--- config.mk ---
export PLATFORM = asap7
export DESIGN_NAME = didactic_obi2apb_bridge
export DESIGN_NICKNAME = d
export VERILOG_FILES = /design/src/rtl/didactic_obi2apb_pkg.sv /design/src/rtl/didactic_obi2apb_bridge.sv
export SDC_FILE = /design/constraint.sdc
export NUM_CORES = 1
export LEC_CHECK = 0
export BUFFER_PORTS_ARGS = -buffer_cell BUFx2_ASAP7_75t_R
export CAP_MARGIN = 20
export CORE_ASPECT_RATIO = 1.2
export CORE_UTILIZATION = 34
export CORNER = TC
export CTS_CLUSTER_DIAMETER = 30
export DETAILED_ROUTE_END_ITERATION = 16
export GPL_TIMING_DRIVEN = 1
export HOLD_SLACK_MARGIN = 5.0
export PLACE_DENSITY = 0.72
export SLEW_MARGIN = 20
export SYNTH_ARGS = -nofsm -noshare
export SYNTH_HDL_FRONTEND = slang
export SYNTH_SLANG_ARGS = --single-unit
--- constraint.sdc ---
# times in ps, capacitances in fF
create_clock -name clk_i -period 230 [get_ports clk_i]
set_clock_uncertainty 10 [all_clocks]
set_input_delay 23 -clock clk_i [delete_from_list [all_inputs] [get_ports clk_i]]
set_output_delay 23 -clock clk_i [all_outputs]
set_load 2 [all_outputs]
--- src/rtl/didactic_obi2apb_pkg.sv ---
// Shared definitions for didactic_obi2apb_bridge: FSM state encoding and timeout constants.
// The timeout constants are only used when DIDACTIC_OBI2APB_TIMEOUT_EN is defined.
package didactic_obi2apb_pkg;

  typedef enum logic [1:0] {
    IDLE   = 2'd0,
    SETUP  = 2'd1,
    ACCESS = 2'd2,
    RESP   = 2'd3
  } obi2apb_state_e;

  localparam int unsigned TIMEOUT_CYC_DEFAULT = 255;
  localparam logic [31:0] TIMEOUT_RDATA       = 32'h0000_0000;

endpackage

--- src/rtl/didactic_obi2apb_bridge.sv ---
// OBI responder to APB requester bridge, one outstanding transaction, one APB transfer per request.
// Optional ACCESS-phase timeout enabled by defining DIDACTIC_OBI2APB_TIMEOUT_EN.
module didactic_obi2apb_bridge
  import didactic_obi2apb_pkg::*;
#(
  parameter int unsigned OBI_AW      = 32,
  parameter int unsigned OBI_DW      = 32,
  parameter int unsigned OBI_IDW     = 1,
  parameter int unsigned APB_AW      = 12,
  parameter int unsigned APB_DW      = 32,
  parameter int unsigned TIMEOUT_CYC = TIMEOUT_CYC_DEFAULT
) (
  input  logic                  clk_i,
  input  logic                  rst_ni,
  input  logic                  obi_req_i,
  output logic                  obi_gnt_o,
  input  logic [OBI_AW-1:0]     obi_addr_i,
  input  logic                  obi_we_i,
  input  logic [OBI_DW/8-1:0]   obi_be_i,
  input  logic [OBI_DW-1:0]     obi_wdata_i,
  input  logic [OBI_IDW-1:0]    obi_aid_i,
  output logic                  obi_rvalid_o,
  input  logic                  obi_rready_i,
  output logic [OBI_DW-1:0]     obi_rdata_o,
  output logic                  obi_err_o,
  output logic [OBI_IDW-1:0]    obi_rid_o,
  output logic [APB_AW-1:0]     paddr_o,
  output logic                  psel_o,
  output logic                  penable_o,
  output logic                  pwrite_o,
  output logic [APB_DW-1:0]     pwdata_o,
  output logic [APB_DW/8-1:0]   pstrb_o,
  input  logic [APB_DW-1:0]     prdata_i,
  input  logic                  pready_i,
  input  logic                  pslverr_i
);

  obi2apb_state_e          state_reg, state_next;
  logic [APB_AW-1:0]       paddr_reg;
  logic                    pwrite_reg;
  logic [APB_DW/8-1:0]     pstrb_reg;
  logic [APB_DW-1:0]       pwdata_reg;
  logic [OBI_IDW-1:0]      rid_reg;
  logic [OBI_DW-1:0]       rdata_reg;
  logic                    err_reg;
  logic                    unused_ok;

`ifdef DIDACTIC_OBI2APB_TIMEOUT_EN
  localparam int unsigned CNT_W = $clog2(TIMEOUT_CYC + 1);
  logic [CNT_W-1:0] cnt_reg;
  logic             timeout_hit;

  // Expiry on the TIMEOUT_CYC-th ACCESS cycle; a simultaneous pready_i still completes normally.
  assign timeout_hit = (state_reg == ACCESS) && !pready_i &&
                       (cnt_reg == CNT_W'(TIMEOUT_CYC - 1));

  always_ff @(posedge clk_i or posedge rst_ni) begin
    if (rst_ni) begin
      cnt_reg <= '0;
    end else if (state_reg != ACCESS) begin
      cnt_reg <= '0;
    end else begin
      cnt_reg <= cnt_reg + CNT_W'(1);
    end
  end

  assign unused_ok = ^obi_addr_i[OBI_AW-1:APB_AW];
`else
  assign unused_ok = ^{obi_addr_i[OBI_AW-1:APB_AW], TIMEOUT_CYC[0]};
`endif

  always_comb begin
    state_next = state_reg;
    case (state_reg)
      IDLE:    if (obi_req_i) state_next = SETUP;
      SETUP:   state_next = ACCESS;
`ifdef DIDACTIC_OBI2APB_TIMEOUT_EN
      ACCESS:  if (pready_i || timeout_hit) state_next = RESP;
`else
      ACCESS:  if (pready_i) state_next = RESP;
`endif
      RESP:    if (obi_rready_i) state_next = IDLE;
      default: state_next = IDLE;
    endcase
  end

  // rst_ni is active-high here; reset clears any in-flight transfer without a response.
  always_ff @(posedge clk_i or posedge rst_ni) begin
    if (rst_ni) begin
      state_reg  <= IDLE;
      paddr_reg  <= '0;
      pwrite_reg <= 1'b0;
      pstrb_reg  <= '0;
      pwdata_reg <= '0;
      rid_reg    <= '0;
      rdata_reg  <= '0;
      err_reg    <= 1'b0;
    end else begin
      state_reg <= state_next;
      if (state_reg == IDLE && obi_req_i) begin
        paddr_reg  <= obi_addr_i[APB_AW-1:0];
        pwrite_reg <= obi_we_i;
        pstrb_reg  <= obi_we_i ? obi_be_i : '0;
        pwdata_reg <= obi_wdata_i;
        rid_reg    <= obi_aid_i;
      end
      if (state_reg == ACCESS && pready_i) begin
        rdata_reg <= pwrite_reg ? '0 : prdata_i;
        err_reg   <= pslverr_i;
      end
`ifdef DIDACTIC_OBI2APB_TIMEOUT_EN
      else if (timeout_hit) begin
        rdata_reg <= OBI_DW'(TIMEOUT_RDATA);
        err_reg   <= 1'b1;
      end
`endif
    end
  end

  assign obi_gnt_o    = (state_reg == IDLE) && obi_req_i;
  assign obi_rvalid_o = (state_reg == RESP);
  assign obi_rdata_o  = rdata_reg;
  assign obi_err_o    = err_reg;
  assign obi_rid_o    = rid_reg;
  assign psel_o       = (state_reg == SETUP) || (state_reg == ACCESS);
  assign penable_o    = (state_reg == ACCESS);
  assign paddr_o      = paddr_reg;
  assign pwrite_o     = pwrite_reg;
  assign pwdata_o     = pwdata_reg;
  assign pstrb_o      = pstrb_reg;

endmodule

==> impl_metrics.tcl, run 1 <==
set metrics [dict create \
    arrival_time_of_data_at_the_critical_path_endpoint_ps 287 \
    endpoint_kind "flip-flop" \
    htreeDepth 3 \
    design.core.area_um2 161 \
    synth_commonest_cells "INVx1_ASAP7_75t_R, DFFASRHQNx1_ASAP7_75t_R, OA21x2_ASAP7_75t_R" \
    grt_pass1_vias 5236 \
    hpwl_mm 1.01 \
    syn_area_um2 56.3 \
    ys_seq_area_frac 0.572 \
    final_critical_path_setup_slack_ps -19.6 \
    grt_start_max_net_pins 86 \
    fmax_mhz 4010 \
    clk_tree_root_cell "BUFx4_ASAP7_75t_R" \
    ys_seq_elements 85 \
    pwr_density_cell_nw_per_um2 23700 \
    rows 51 \
    synth.top_cells.by_area "DFFASRHQNx1_ASAP7_75t_R, OA21x2_ASAP7_75t_R, OR2x2_ASAP7_75t_R, INVx1_ASAP7_75t_R, AND5x1_ASAP7_75t_R" \
    crit_slowest_cell "DFFASRHQNx1_ASAP7_75t_R" \
    antenna_cells 0 \
    timing.max_cap.violations 0 \
    cts_max_path_buffers 2 \
    drt-initial-drc-count 102 \
    report.final.hold_viol_count 0 \
    post_synth_num_cell_types 23 \
    fp.dieH_um 16.1 \
    synth_top_area_cell "DFFASRHQNx1_ASAP7_75t_R" \
    fp.dieW_um 13.7 \
    io_buffers 174 \
    min_path_type "input port to flip-flop" \
    cp.required_ps 268 \
    cts_tree "built" \
    final_net_count 938 \
    irDropWorstVdd_v 0.00443 \
    post-route-min-period_ps 250 \
    final_period_utilization 1.09 \
    type_of_origin_of_the_critical_path "flip-flop" \
    instances_no_fill 937 \
    insertion_delay_ps 64 \
    cpMostUsedCell "BUFx3_ASAP7_75t_R" \
    yosys.cell_count.top_type "INVx1_ASAP7_75t_R" \
    postSynth.asyncResetShare 1.00 \
    finalSetupViolCount 84 \
    syn2layout_area_growth_pct 63.4 \
    globalRouteTotalUtil 0.0906 \
    post_dp_area_um2 74.8 \
    drive_above_1_share 0.608 \
    path_cells "BUFx3 > NAND3x2 > BUFx3 > BUFx6f > OR2x2 > OA21x2" \
    die_area_um2 221 \
    globalplace.congestion 0.554 \
    synthesis.instances 379 \
    syn_area_per_cell_um2 0.149 \
    ioPinCount 195 \
    yosys_warnings 1 \
    num_vias 5416 \
    relative_slew_slack 0.528 \
    postLayoutCoreUtil 0.570 \
    numCtsBuffers 9 \
    timing.setup.critical_path_class "flip-flop to flip-flop" \
    starting_density_of_the_core 0.349 \
    clkSlewWorstSetupHoldPaths_ps 25 \
    first_pass_grt_wire_length_mm 2.59 \
    p_leak_nw 71.4 \
    num-fill-cells 739 \
    violated_checks "setup timing" \
    dp_cells 726 \
    synth_largest_type_area_fraction 0.572 \
    clkSinkCount 85 \
    register_area_um2 32.2 \
    postLayoutCellArea_um2 92.0 \
    drv_slew 0 \
    rsz0062_at_grt "true" \
    drt_wl_total_mm 1.68 \
    postSynth.topFlopCell "DFFASRHQNx1_ASAP7_75t_R" \
    vias_per_cell 5.78 \
    detail_route.drc_violations 0 \
    sum_of_overflow_across_all_layers_after_global_routing 0 \
    avgRoutedWirePerCell_um 1.79 \
    slowest_delay_ps 72 \
    ff2ff_setup_slack_ps -20 \
    firstDrtPassIters 4 \
    status "finished, violations left" \
    timing_worst_slew_pin_value_ps 151 \
    drt.antenna.violating_nets 0 \
    timing.critical_path.fanout_max 21 \
    area_of_combinational_cells_with_multiple_inputs_um2 17.6 \
]
==> worst max-delay path: cells and delay by family, from the launching register on <==
kind | cells | cell delay (ps)
flip-flops | 1 | 72
AO/OA/AOI/OAI | 1 | 21
AND/OR/NAND/NOR | 2 | 42
buffers and inverters | 3 | 84
==> routing by layer <==
metal | vias to the layer above | global-route usage | wire, µm
M3 | 479 | 0.189 | 844
M1 | 2030 | - | -
M7 | - | 0 | 0
M5 | 0 | 0.0367 | 82
M2 | 2819 | 0.176 | 521
M4 | 88 | 0.0417 | 230
M6 | 0 | 0 | 0
==> where the power goes <==
part | leakage (nW) | internal [W] | switching (W)
logic | 54.7 | 0.000597 | 0.000586
registers | 14.8 | 0.000685 | 0.0000613
clock network | 1.91 | 0.000103 | 0.000151
total | 71.4 | 0.00139 | 0.000798
==> cells by family after synthesis <==
family	synth area share
DFF	0.572
xor gates and xnor gates	0.00285
and+or+nand+nor	0.159
AOI/OAI and AO/OA	0.150
buffers and inverters	0.116
other	0.000777
==> final timing paths <==
path,from,endpoint,depth (start not counted)
max,state_reg[0]$_DFFE_PP0P_,pwdata_o[13]$_DFFE_PP0P_,6
min,obi_be_i[1],pstrb_o[1]$_DFFE_PP0P_,5
max reg2reg,state_reg[0]$_DFFE_PP0P_,pwdata_o[13]$_DFFE_PP0P_,6
min reg2reg,obi_err_o$_DFFE_PP0P_,obi_err_o$_DFFE_PP0P_,1
max in group asynchronous,rst_ni,pwdata_o[6]$_DFFE_PP0P_,5
min in group asynchronous,rst_ni,pwdata_o[19]$_DFFE_PP0P_,5
==> cells in the final DEF, fill, tap and decap left out <==
master                   netlist  routed
AND2x4_ASAP7_75t_R             0       1
AND3x1_ASAP7_75t_R             4       4
AND4x1_ASAP7_75t_R             1       1
AND5x1_ASAP7_75t_R            32      32
AO21x1_ASAP7_75t_R            32      32
AO21x2_ASAP7_75t_R             6       6
AOI21x1_ASAP7_75t_R            1       1
BUFx10_ASAP7_75t_R             0       1
BUFx12f_ASAP7_75t_R            0       1
BUFx2_ASAP7_75t_R             13     346
BUFx3_ASAP7_75t_R              7      17
BUFx4_ASAP7_75t_R              0       9
BUFx6f_ASAP7_75t_R             6      19
DFFASRHQNx1_ASAP7_75t_R       85      85
INVx1_ASAP7_75t_R             87      84
INVx11_ASAP7_75t_R             0       1
INVx2_ASAP7_75t_R              0       2
INVx3_ASAP7_75t_R              1       4
INVx4_ASAP7_75t_R              1       3
INVx5_ASAP7_75t_R              0       1
NAND2x1_ASAP7_75t_R            1       1
NAND3x2_ASAP7_75t_R            1       1
NOR2x1_ASAP7_75t_R             2       2
OA21x2_ASAP7_75t_R            48      48
OR2x2_ASAP7_75t_R             46      46
OR3x2_ASAP7_75t_R              1       1
TIEHIx1_ASAP7_75t_R            1      85
XOR2x2_ASAP7_75t_R             1       1
==> cell type report <==
| cell class | count | area share |
|---|---|---|
| Sequential cell | 85 | 0.350 |
| Clock buffer | 11 | 0.0130 |
| Timing Repair Buffer | 382 | 0.322 |
| Clock inverter | 5 | 0.00444 |
| Tap cell | 102 | 0.0323 |
| Inverter | 89 | 0.0450 |
| Multi-Input combinational cell | 177 | 0.191 |
| Timing Repair inverter | 1 | 0.000951 |
| Tie cell | 85 | 0.0404 |
==> what timing repair did <==
item,CTS,global route
pin swaps,4,1
hold buffers,153,21
resized for setup,33,6
endpoints found under the setup margin,38,88
setup buffers,14,0
endpoints found under the hold margin,170,14
gates cloned,7,0
==> stage by stage <==
| stage | worst slack, ps | setup TNS [ps] | total power (W) | hold WS, ps |
|---|---|---|---|---|
| floorplan | 14.6 | 0 | 0.00145 | 23.3 |
| global placement | -3.29 | -22.0 | 0.00173 | 44.7 |
| detailed placement | -5.81 | -75.3 | 0.00174 | 44.4 |
| CTS | -21.5 | -920 | 0.00216 | -17.9 |
| global route | -30.5 | -1676 | 0.00226 | 9.05 |
| finish | -19.6 | -982 | 0.00218 | 13.6 |
No activity file was read; power rests on OpenSTA's default activity.
==> inputs of run 2 (changes only) <==
--- a/config.mk
+++ b/config.mk
@@ -8,13 +8,13 @@
 export BUFFER_PORTS_ARGS = -buffer_cell BUFx2_ASAP7_75t_R
 export CAP_MARGIN = 20
 export CORE_ASPECT_RATIO = 1.2
-export CORE_UTILIZATION = 34
+export CORE_UTILIZATION = 27
 export CORNER = TC
 export CTS_CLUSTER_DIAMETER = 30
 export DETAILED_ROUTE_END_ITERATION = 16
 export GPL_TIMING_DRIVEN = 1
 export HOLD_SLACK_MARGIN = 5.0
-export PLACE_DENSITY = 0.72
+export PLACE_DENSITY = 0.62
 export SLEW_MARGIN = 20
 export SYNTH_ARGS = -nofsm -noshare
 export SYNTH_HDL_FRONTEND = slang
==> run 2 against run 1 <==
Fmax fell by 1.4%. Highest routed layer unchanged. Global-route usage is 1.8 points lower. Design area is 2.6% higher. Non-clock buffer count up 5. Routed wire length down 2.8%. Final cell count is 2.0% higher. Sequential power barely moved. Register-to-register slack lost 3 ps. Combinational power is essentially flat. Critical path depth increased by 1. The run still ends with setup timing unresolved.
==> impl_metrics.tcl, run 2 (same netlist as run 1, synthesis figures left out) <==
set metrics [dict create \
    timing.max_cap.violations 0 \
    pwr_density_cell_nw_per_um2 23600 \
    path_cells "BUFx3 > NAND3x2 > BUFx6f > BUFx6f > BUFx12f > OR2x2 > OA21x2" \
    final_net_count 943 \
    num_vias 5358 \
    status "finished, violations left" \
    grt_start_max_net_pins 37 \
    avgRoutedWirePerCell_um 1.71 \
    sum_of_overflow_across_all_layers_after_global_routing 0 \
    cts_tree "built" \
    finalSetupViolCount 81 \
    report.final.hold_viol_count 0 \
    fmax_mhz 3950 \
    relative_slew_slack 0.747 \
    clk_tree_root_cell "BUFx4_ASAP7_75t_R" \
    violated_checks "setup timing" \
    numCtsBuffers 9 \
    timing.critical_path.fanout_max 9 \
    leading_cell_types_in_the_layout_fill_and_taps_excluded "BUFx2_ASAP7_75t_R, INVx1_ASAP7_75t_R, DFFASRHQNx1_ASAP7_75t_R, TIEHIx1_ASAP7_75t_R, OA21x2_ASAP7_75t_R" \
    starting_density_of_the_core 0.274 \
    irDropWorstVdd_v 0.00436 \
    timing_worst_slew_pin_value_ps 81.0 \
    die_area_um2 271 \
    drt_wl_total_mm 1.63 \
    syn2layout_area_growth_pct 67.6 \
    fp.dieH_um 17.8 \
    vias_per_cell 5.60 \
    globalplace.congestion 0.550 \
    insertion_delay_ps 64 \
    endpoint_kind "flip-flop" \
    postLayoutCoreUtil 0.459 \
    drt.antenna.violating_nets 0 \
    worst_hold_slack_ps 10.6 \
    post-route-min-period_ps 253 \
    fp.dieW_um 15.2 \
    slowest_delay_ps 69 \
    cpMostUsedCell "BUFx6f_ASAP7_75t_R" \
    register_area_um2 32.2 \
    path_buf_inv 4 \
    final_common_cell "BUFx2_ASAP7_75t_R" \
    htreeDepth 3 \
    kind_of_cell_adding_the_most_delay_to_the_critical_path "buffers and inverters" \
    min_path_type "input port to asynchronous set/reset pin" \
    final_period_utilization 1.10 \
    p_leak_nw 75.9 \
    drive_above_1_share 0.611 \
    cts_max_path_buffers 2 \
    rsz0062_at_grt "true" \
    design.core.area_um2 205 \
    detail_route.drc_violations 0 \
    clkSinkCount 85 \
    clkSlewWorstSetupHoldPaths_ps 26 \
    area_of_combinational_cells_with_multiple_inputs_um2 17.7 \
    type_of_origin_of_the_critical_path "flip-flop" \
    drv_slew 0 \
    arrival_time_of_data_at_the_critical_path_endpoint_ps 292 \
    crit_slowest_cell "DFFASRHQNx1_ASAP7_75t_R" \
    final_critical_path_setup_slack_ps -23.1 \
    ioPinCount 195 \
    cp.required_ps 269 \
    num-fill-cells 1026 \
    grt_pass1_vias 5030 \
    io_buffers 174 \
    antenna_cells 0 \
    hpwl_mm 1.04 \
    globalRouteTotalUtil 0.0725 \
    rows 58 \
    first_pass_grt_wire_length_mm 2.51 \
    timing.setup.critical_path_class "flip-flop to flip-flop" \
    drt-initial-drc-count 95 \
    firstDrtPassIters 4 \
    place_ws_ps -1.30 \
]
-- run 2: cell type report --
class | instances | share of cell area
tie cells | 85 | 0.0394
repair buffers | 387 | 0.332
flip-flops and latches | 85 | 0.341
clock buffers | 14 | 0.0182
multi-input cells | 177 | 0.187
clock inverters | 2 | 0.00170
inverters | 89 | 0.0439
repair inverters | 1 | 0.00108
well taps | 116 | 0.0358
-- run 2: power by group --
part / leakage [nW] / switching, W / internal (W)
registers: 14.8 / 0.0000584 / 0.000685
clock network: 2.34 / 0.000148 / 0.000140
logic: 58.8 / 0.000576 / 0.000624
total: 75.9 / 0.000783 / 0.00145
-- run 2: metal layers --
metal / routed length (µm) / track usage
M6: 0 / 0
M3: 760 / 0.142
M5: 75 / 0.0284
M4: 214 / 0.0332
M2: 582 / 0.154
M7: 0 / 0
-- run 2: metrics by stage --
| stage | cell area, µm² | total power [W] | TNS, ps | cells |
|---|---|---|---|---|
| final | 94.4 | 0.00223 | -746 | 956 |
| after global routing | 94.4 | 0.00232 | -1188 | 956 |
| after CTS | 91.4 | 0.00220 | -895 | 928 |
| after detailed placement | 75.9 | 0.00177 | -2.21 | 745 |
| after global placement | 75.9 | 0.00176 | -0.463 | 745 |
| after floorplan | 60.0 | 0.00145 | 0 | 463 |
-- run 2: tightest hold or removal path: stages --
cell and delay (ps):
BUFx2_ASAP7_75t_R 15, BUFx2_ASAP7_75t_R 17, BUFx2_ASAP7_75t_R 18, INVx2_ASAP7_75t_R 14, BUFx6f_ASAP7_75t_R 30
-- run 2: path summary, 6_finish.rpt --
path / startpoint / slack, ps / depth (start not counted) / endpoint
min in group clk_i: obi_be_i[0] / 11 / 5 / pstrb_o[0]$_DFFE_PP0P_
setup / recovery: state_reg[1]$_DFFE_PP0P_ / -23 / 7 / pwdata_o[4]$_DFFE_PP0P_
hold / removal: rst_ni / 11 / 5 / pwdata_o[21]$_DFFE_PP0P_
hold reg to reg: obi_err_o$_DFFE_PP0P_ / 48 / 1 / obi_err_o$_DFFE_PP0P_
max in group asynchronous: rst_ni / 153 / 5 / state_reg[0]$_DFFE_PP0P_
setup reg to reg: state_reg[1]$_DFFE_PP0P_ / -23 / 7 / pwdata_o[4]$_DFFE_PP0P_
-- run 2: repair_timing --
| item | in CTS | in global routing |
|---|---|---|
| gates cloned | 3 | 4 |
| pin swaps | 3 | 3 |
| hold endpoints to repair | 103 | 20 |
| setup endpoints to repair | 28 | 87 |
| gates resized for setup | 38 | 16 |
| hold buffers | 155 | 21 |
| setup buffers | 9 | 3 |
==> inputs of run 3 (changes only) <==
--- a/config.mk
+++ b/config.mk
@@ -12,7 +12,7 @@
 export CORNER = TC
 export CTS_CLUSTER_DIAMETER = 30
 export DETAILED_ROUTE_END_ITERATION = 16
-export GPL_TIMING_DRIVEN = 1
+export GPL_TIMING_DRIVEN = 0
 export HOLD_SLACK_MARGIN = 5.0
 export PLACE_DENSITY = 0.62
 export SLEW_MARGIN = 20
==> run 3 against run 2 <==
The run still ends with setup timing unresolved. Clock power barely moved. Sequential share of layout area fell by 0.70 points. Die area did not move. Critical path depth fell by 3. Combinational power barely moved. Sequential cell count did not move. Fmax fell by 10%. Final cell count rose by 1.6%. Design area rose by 2.1%. Largest power group unchanged.
==> impl_metrics.tcl, run 3 (same netlist as run 1, synthesis figures left out) <==
set metrics [dict create \
    drt_wl_total_mm 1.63 \
    status "finished, violations left" \
    io_buffers 174 \
    globalRouteTotalUtil 0.0731 \
    min_path_type "input port to flip-flop" \
    clkSlewWorstSetupHoldPaths_ps 26 \
    num_vias 5304 \
    fp.dieH_um 17.8 \
    arrival_time_of_data_at_the_critical_path_endpoint_ps 249 \
    grt_pass1_vias 5036 \
    drv_slew 0 \
    endpoint_kind "output port" \
    m4_usage 0.0353 \
    count_of_cells_along_the_worst_hold_path 5 \
    antenna_cells 0 \
    length_in_cells_of_the_worst_reg_to_reg_path 6 \
    design.core.area_um2 205 \
    rsz0062_at_grt "true" \
    grt_util_m2 0.158 \
    numCtsBuffers 9 \
    timing.rr.end "obi_rid_o$_DFFE_PP0P_" \
    ff2ff_setup_slack_ps -24 \
    hpwl_mm 1.09 \
    firstDrtPassIters 4 \
    irDropWorstVdd_v 0.00499 \
    relative_slew_slack 0.621 \
    syn2layout_area_growth_pct 71.1 \
    cts_tree "built" \
    ioPinCount 195 \
    drive_above_1_share 0.618 \
    report.final.hold_viol_count 0 \
    drt-initial-drc-count 124 \
    violated_checks "setup timing" \
    worstSetupEndpoint "psel_o" \
    fp.dieW_um 15.2 \
    grt_start_max_net_pins 32 \
    timing_worst_slew_pin_value_ps 121 \
    finalSetupViolCount 87 \
    final_net_count 959 \
    place_ws_ps -8.56 \
    sum_of_overflow_across_all_layers_after_global_routing 0 \
    r2r-start "state_reg[0]$_DFFE_PP0P_" \
    rows 58 \
    clkSinkCount 85 \
    final_critical_path_setup_slack_ps -51.9 \
    cts_max_path_buffers 2 \
    htreeDepth 3 \
    detail_route.drc_violations 0 \
    num-fill-cells 1020 \
    insertion_delay_ps 65 \
    starting_density_of_the_core 0.274 \
    gr-usage-m3 0.143 \
    post-route-min-period_ps 282 \
    cp-startpoint "state_reg[0]$_DFFE_PP0P_" \
    die_area_um2 271 \
    avgRoutedWirePerCell_um 1.68 \
    vias_per_cell 5.46 \
    timing.max_cap.violations 0 \
    top_usage_layer "M2" \
    fmax_mhz 3550 \
    timing.critical_path.fanout_max 5 \
    final_period_utilization 1.23 \
    final_common_cell "BUFx2_ASAP7_75t_R" \
    globalplace.congestion 0.562 \
    clk_tree_root_cell "BUFx4_ASAP7_75t_R" \
    p_leak_nw 80.5 \
    pwr_density_cell_nw_per_um2 23300 \
    instances_no_fill 971 \
    leading_cell_types_in_the_layout_fill_and_taps_excluded "BUFx2_ASAP7_75t_R, INVx1_ASAP7_75t_R, DFFASRHQNx1_ASAP7_75t_R, TIEHIx1_ASAP7_75t_R, OA21x2_ASAP7_75t_R" \
    timing.setup.critical_path_class "flip-flop to output port" \
    dp_cells 755 \
    cp.required_ps 197 \
    first_pass_grt_wire_length_mm 2.51 \
    type_of_origin_of_the_critical_path "flip-flop" \
    total_power_w 0.00225 \
    postLayoutCoreUtil 0.469 \
    drt.antenna.violating_nets 0 \
]
==> run 3: worst min-delay path by stage <==
stage,start,end,slack (ps)
CTS,obi_we_i,pstrb_o[0]$_DFFE_PP0P_,-19
finish,obi_be_i[0],pstrb_o[0]$_DFFE_PP0P_,11
global placement,obi_rready_i,state_reg[1]$_DFFE_PP0P_,43
detailed placement,rst_ni,obi_rdata_o[20]$_DFFE_PP0P_,36
global route,obi_be_i[0],pstrb_o[0]$_DFFE_PP0P_,8
floorplan,obi_rready_i,state_reg[1]$_DFFE_PP0P_,23
==> run 3: area by class of cell <==
type                       instances  area (µm²)  area share
buffer                            26        3.70      0.0384
tie                               85        3.72      0.0386
clock inverter                     2       0.160     0.00166
timing repair buffer             378        29.9       0.310
multi-input combinational        177        17.6       0.183
sequential                        85        32.2       0.334
inverter                          89        4.01      0.0416
clock buffer                      13        1.68      0.0174
tap                              116        3.38      0.0351
==> run 3: timing repair <==
action | in CTS | in global routing
pin swaps | 3 | 2
setup buffers | 9 | 8
endpoints found under the hold margin | 111 | 14
setup endpoints to repair | 58 | 89
hold buffers | 159 | 17
gates cloned | 7 | 3
resized for setup | 54 | 12
==> run 3: critical path, cell delays in order (launching register included) <==
cell and delay (ps):
DFFASRHQNx1_ASAP7_75t_R 84, BUFx6f_ASAP7_75t_R 31, BUFx12f_ASAP7_75t_R 18, XOR2x2_ASAP7_75t_R 33, BUFx6f_ASAP7_75t_R 17
==> run 3: per-stage QoR <==
step | TNS, ps | cell area, µm² | hold WS (ps)
global placement | -241 | 76.1 | 43.5
floorplan | 0 | 60.0 | 23.3
detailed placement | -188 | 76.7 | 35.5
CTS | -1049 | 94.0 | -18.6
finish | -1473 | 96.4 | 11.4
global route | -2036 | 96.4 | 7.87
==> run 3: power breakdown <==
| part | switching [W] | total, W | internal [W] | leakage (nW) |
|---|---|---|---|---|
| clock network | 0.000149 | 0.000289 | 0.000140 | 2.34 |
| registers | 0.0000617 | 0.000747 | 0.000685 | 14.8 |
| logic | 0.000566 | 0.00121 | 0.000648 | 63.4 |
| total | 0.000777 | 0.00225 | 0.00147 | 80.5 |
==> run 3: routing by layer <==
| metal | up-vias | wire, µm |
|---|---|---|
| M3 | 348 | 767 |
| M6 | 0 | 0 |
| M2 | 2792 | 602 |
| M5 | 0 | 62 |
| M4 | 93 | 198 |
| M7 | - | 0 |
| M1 | 2071 | - |
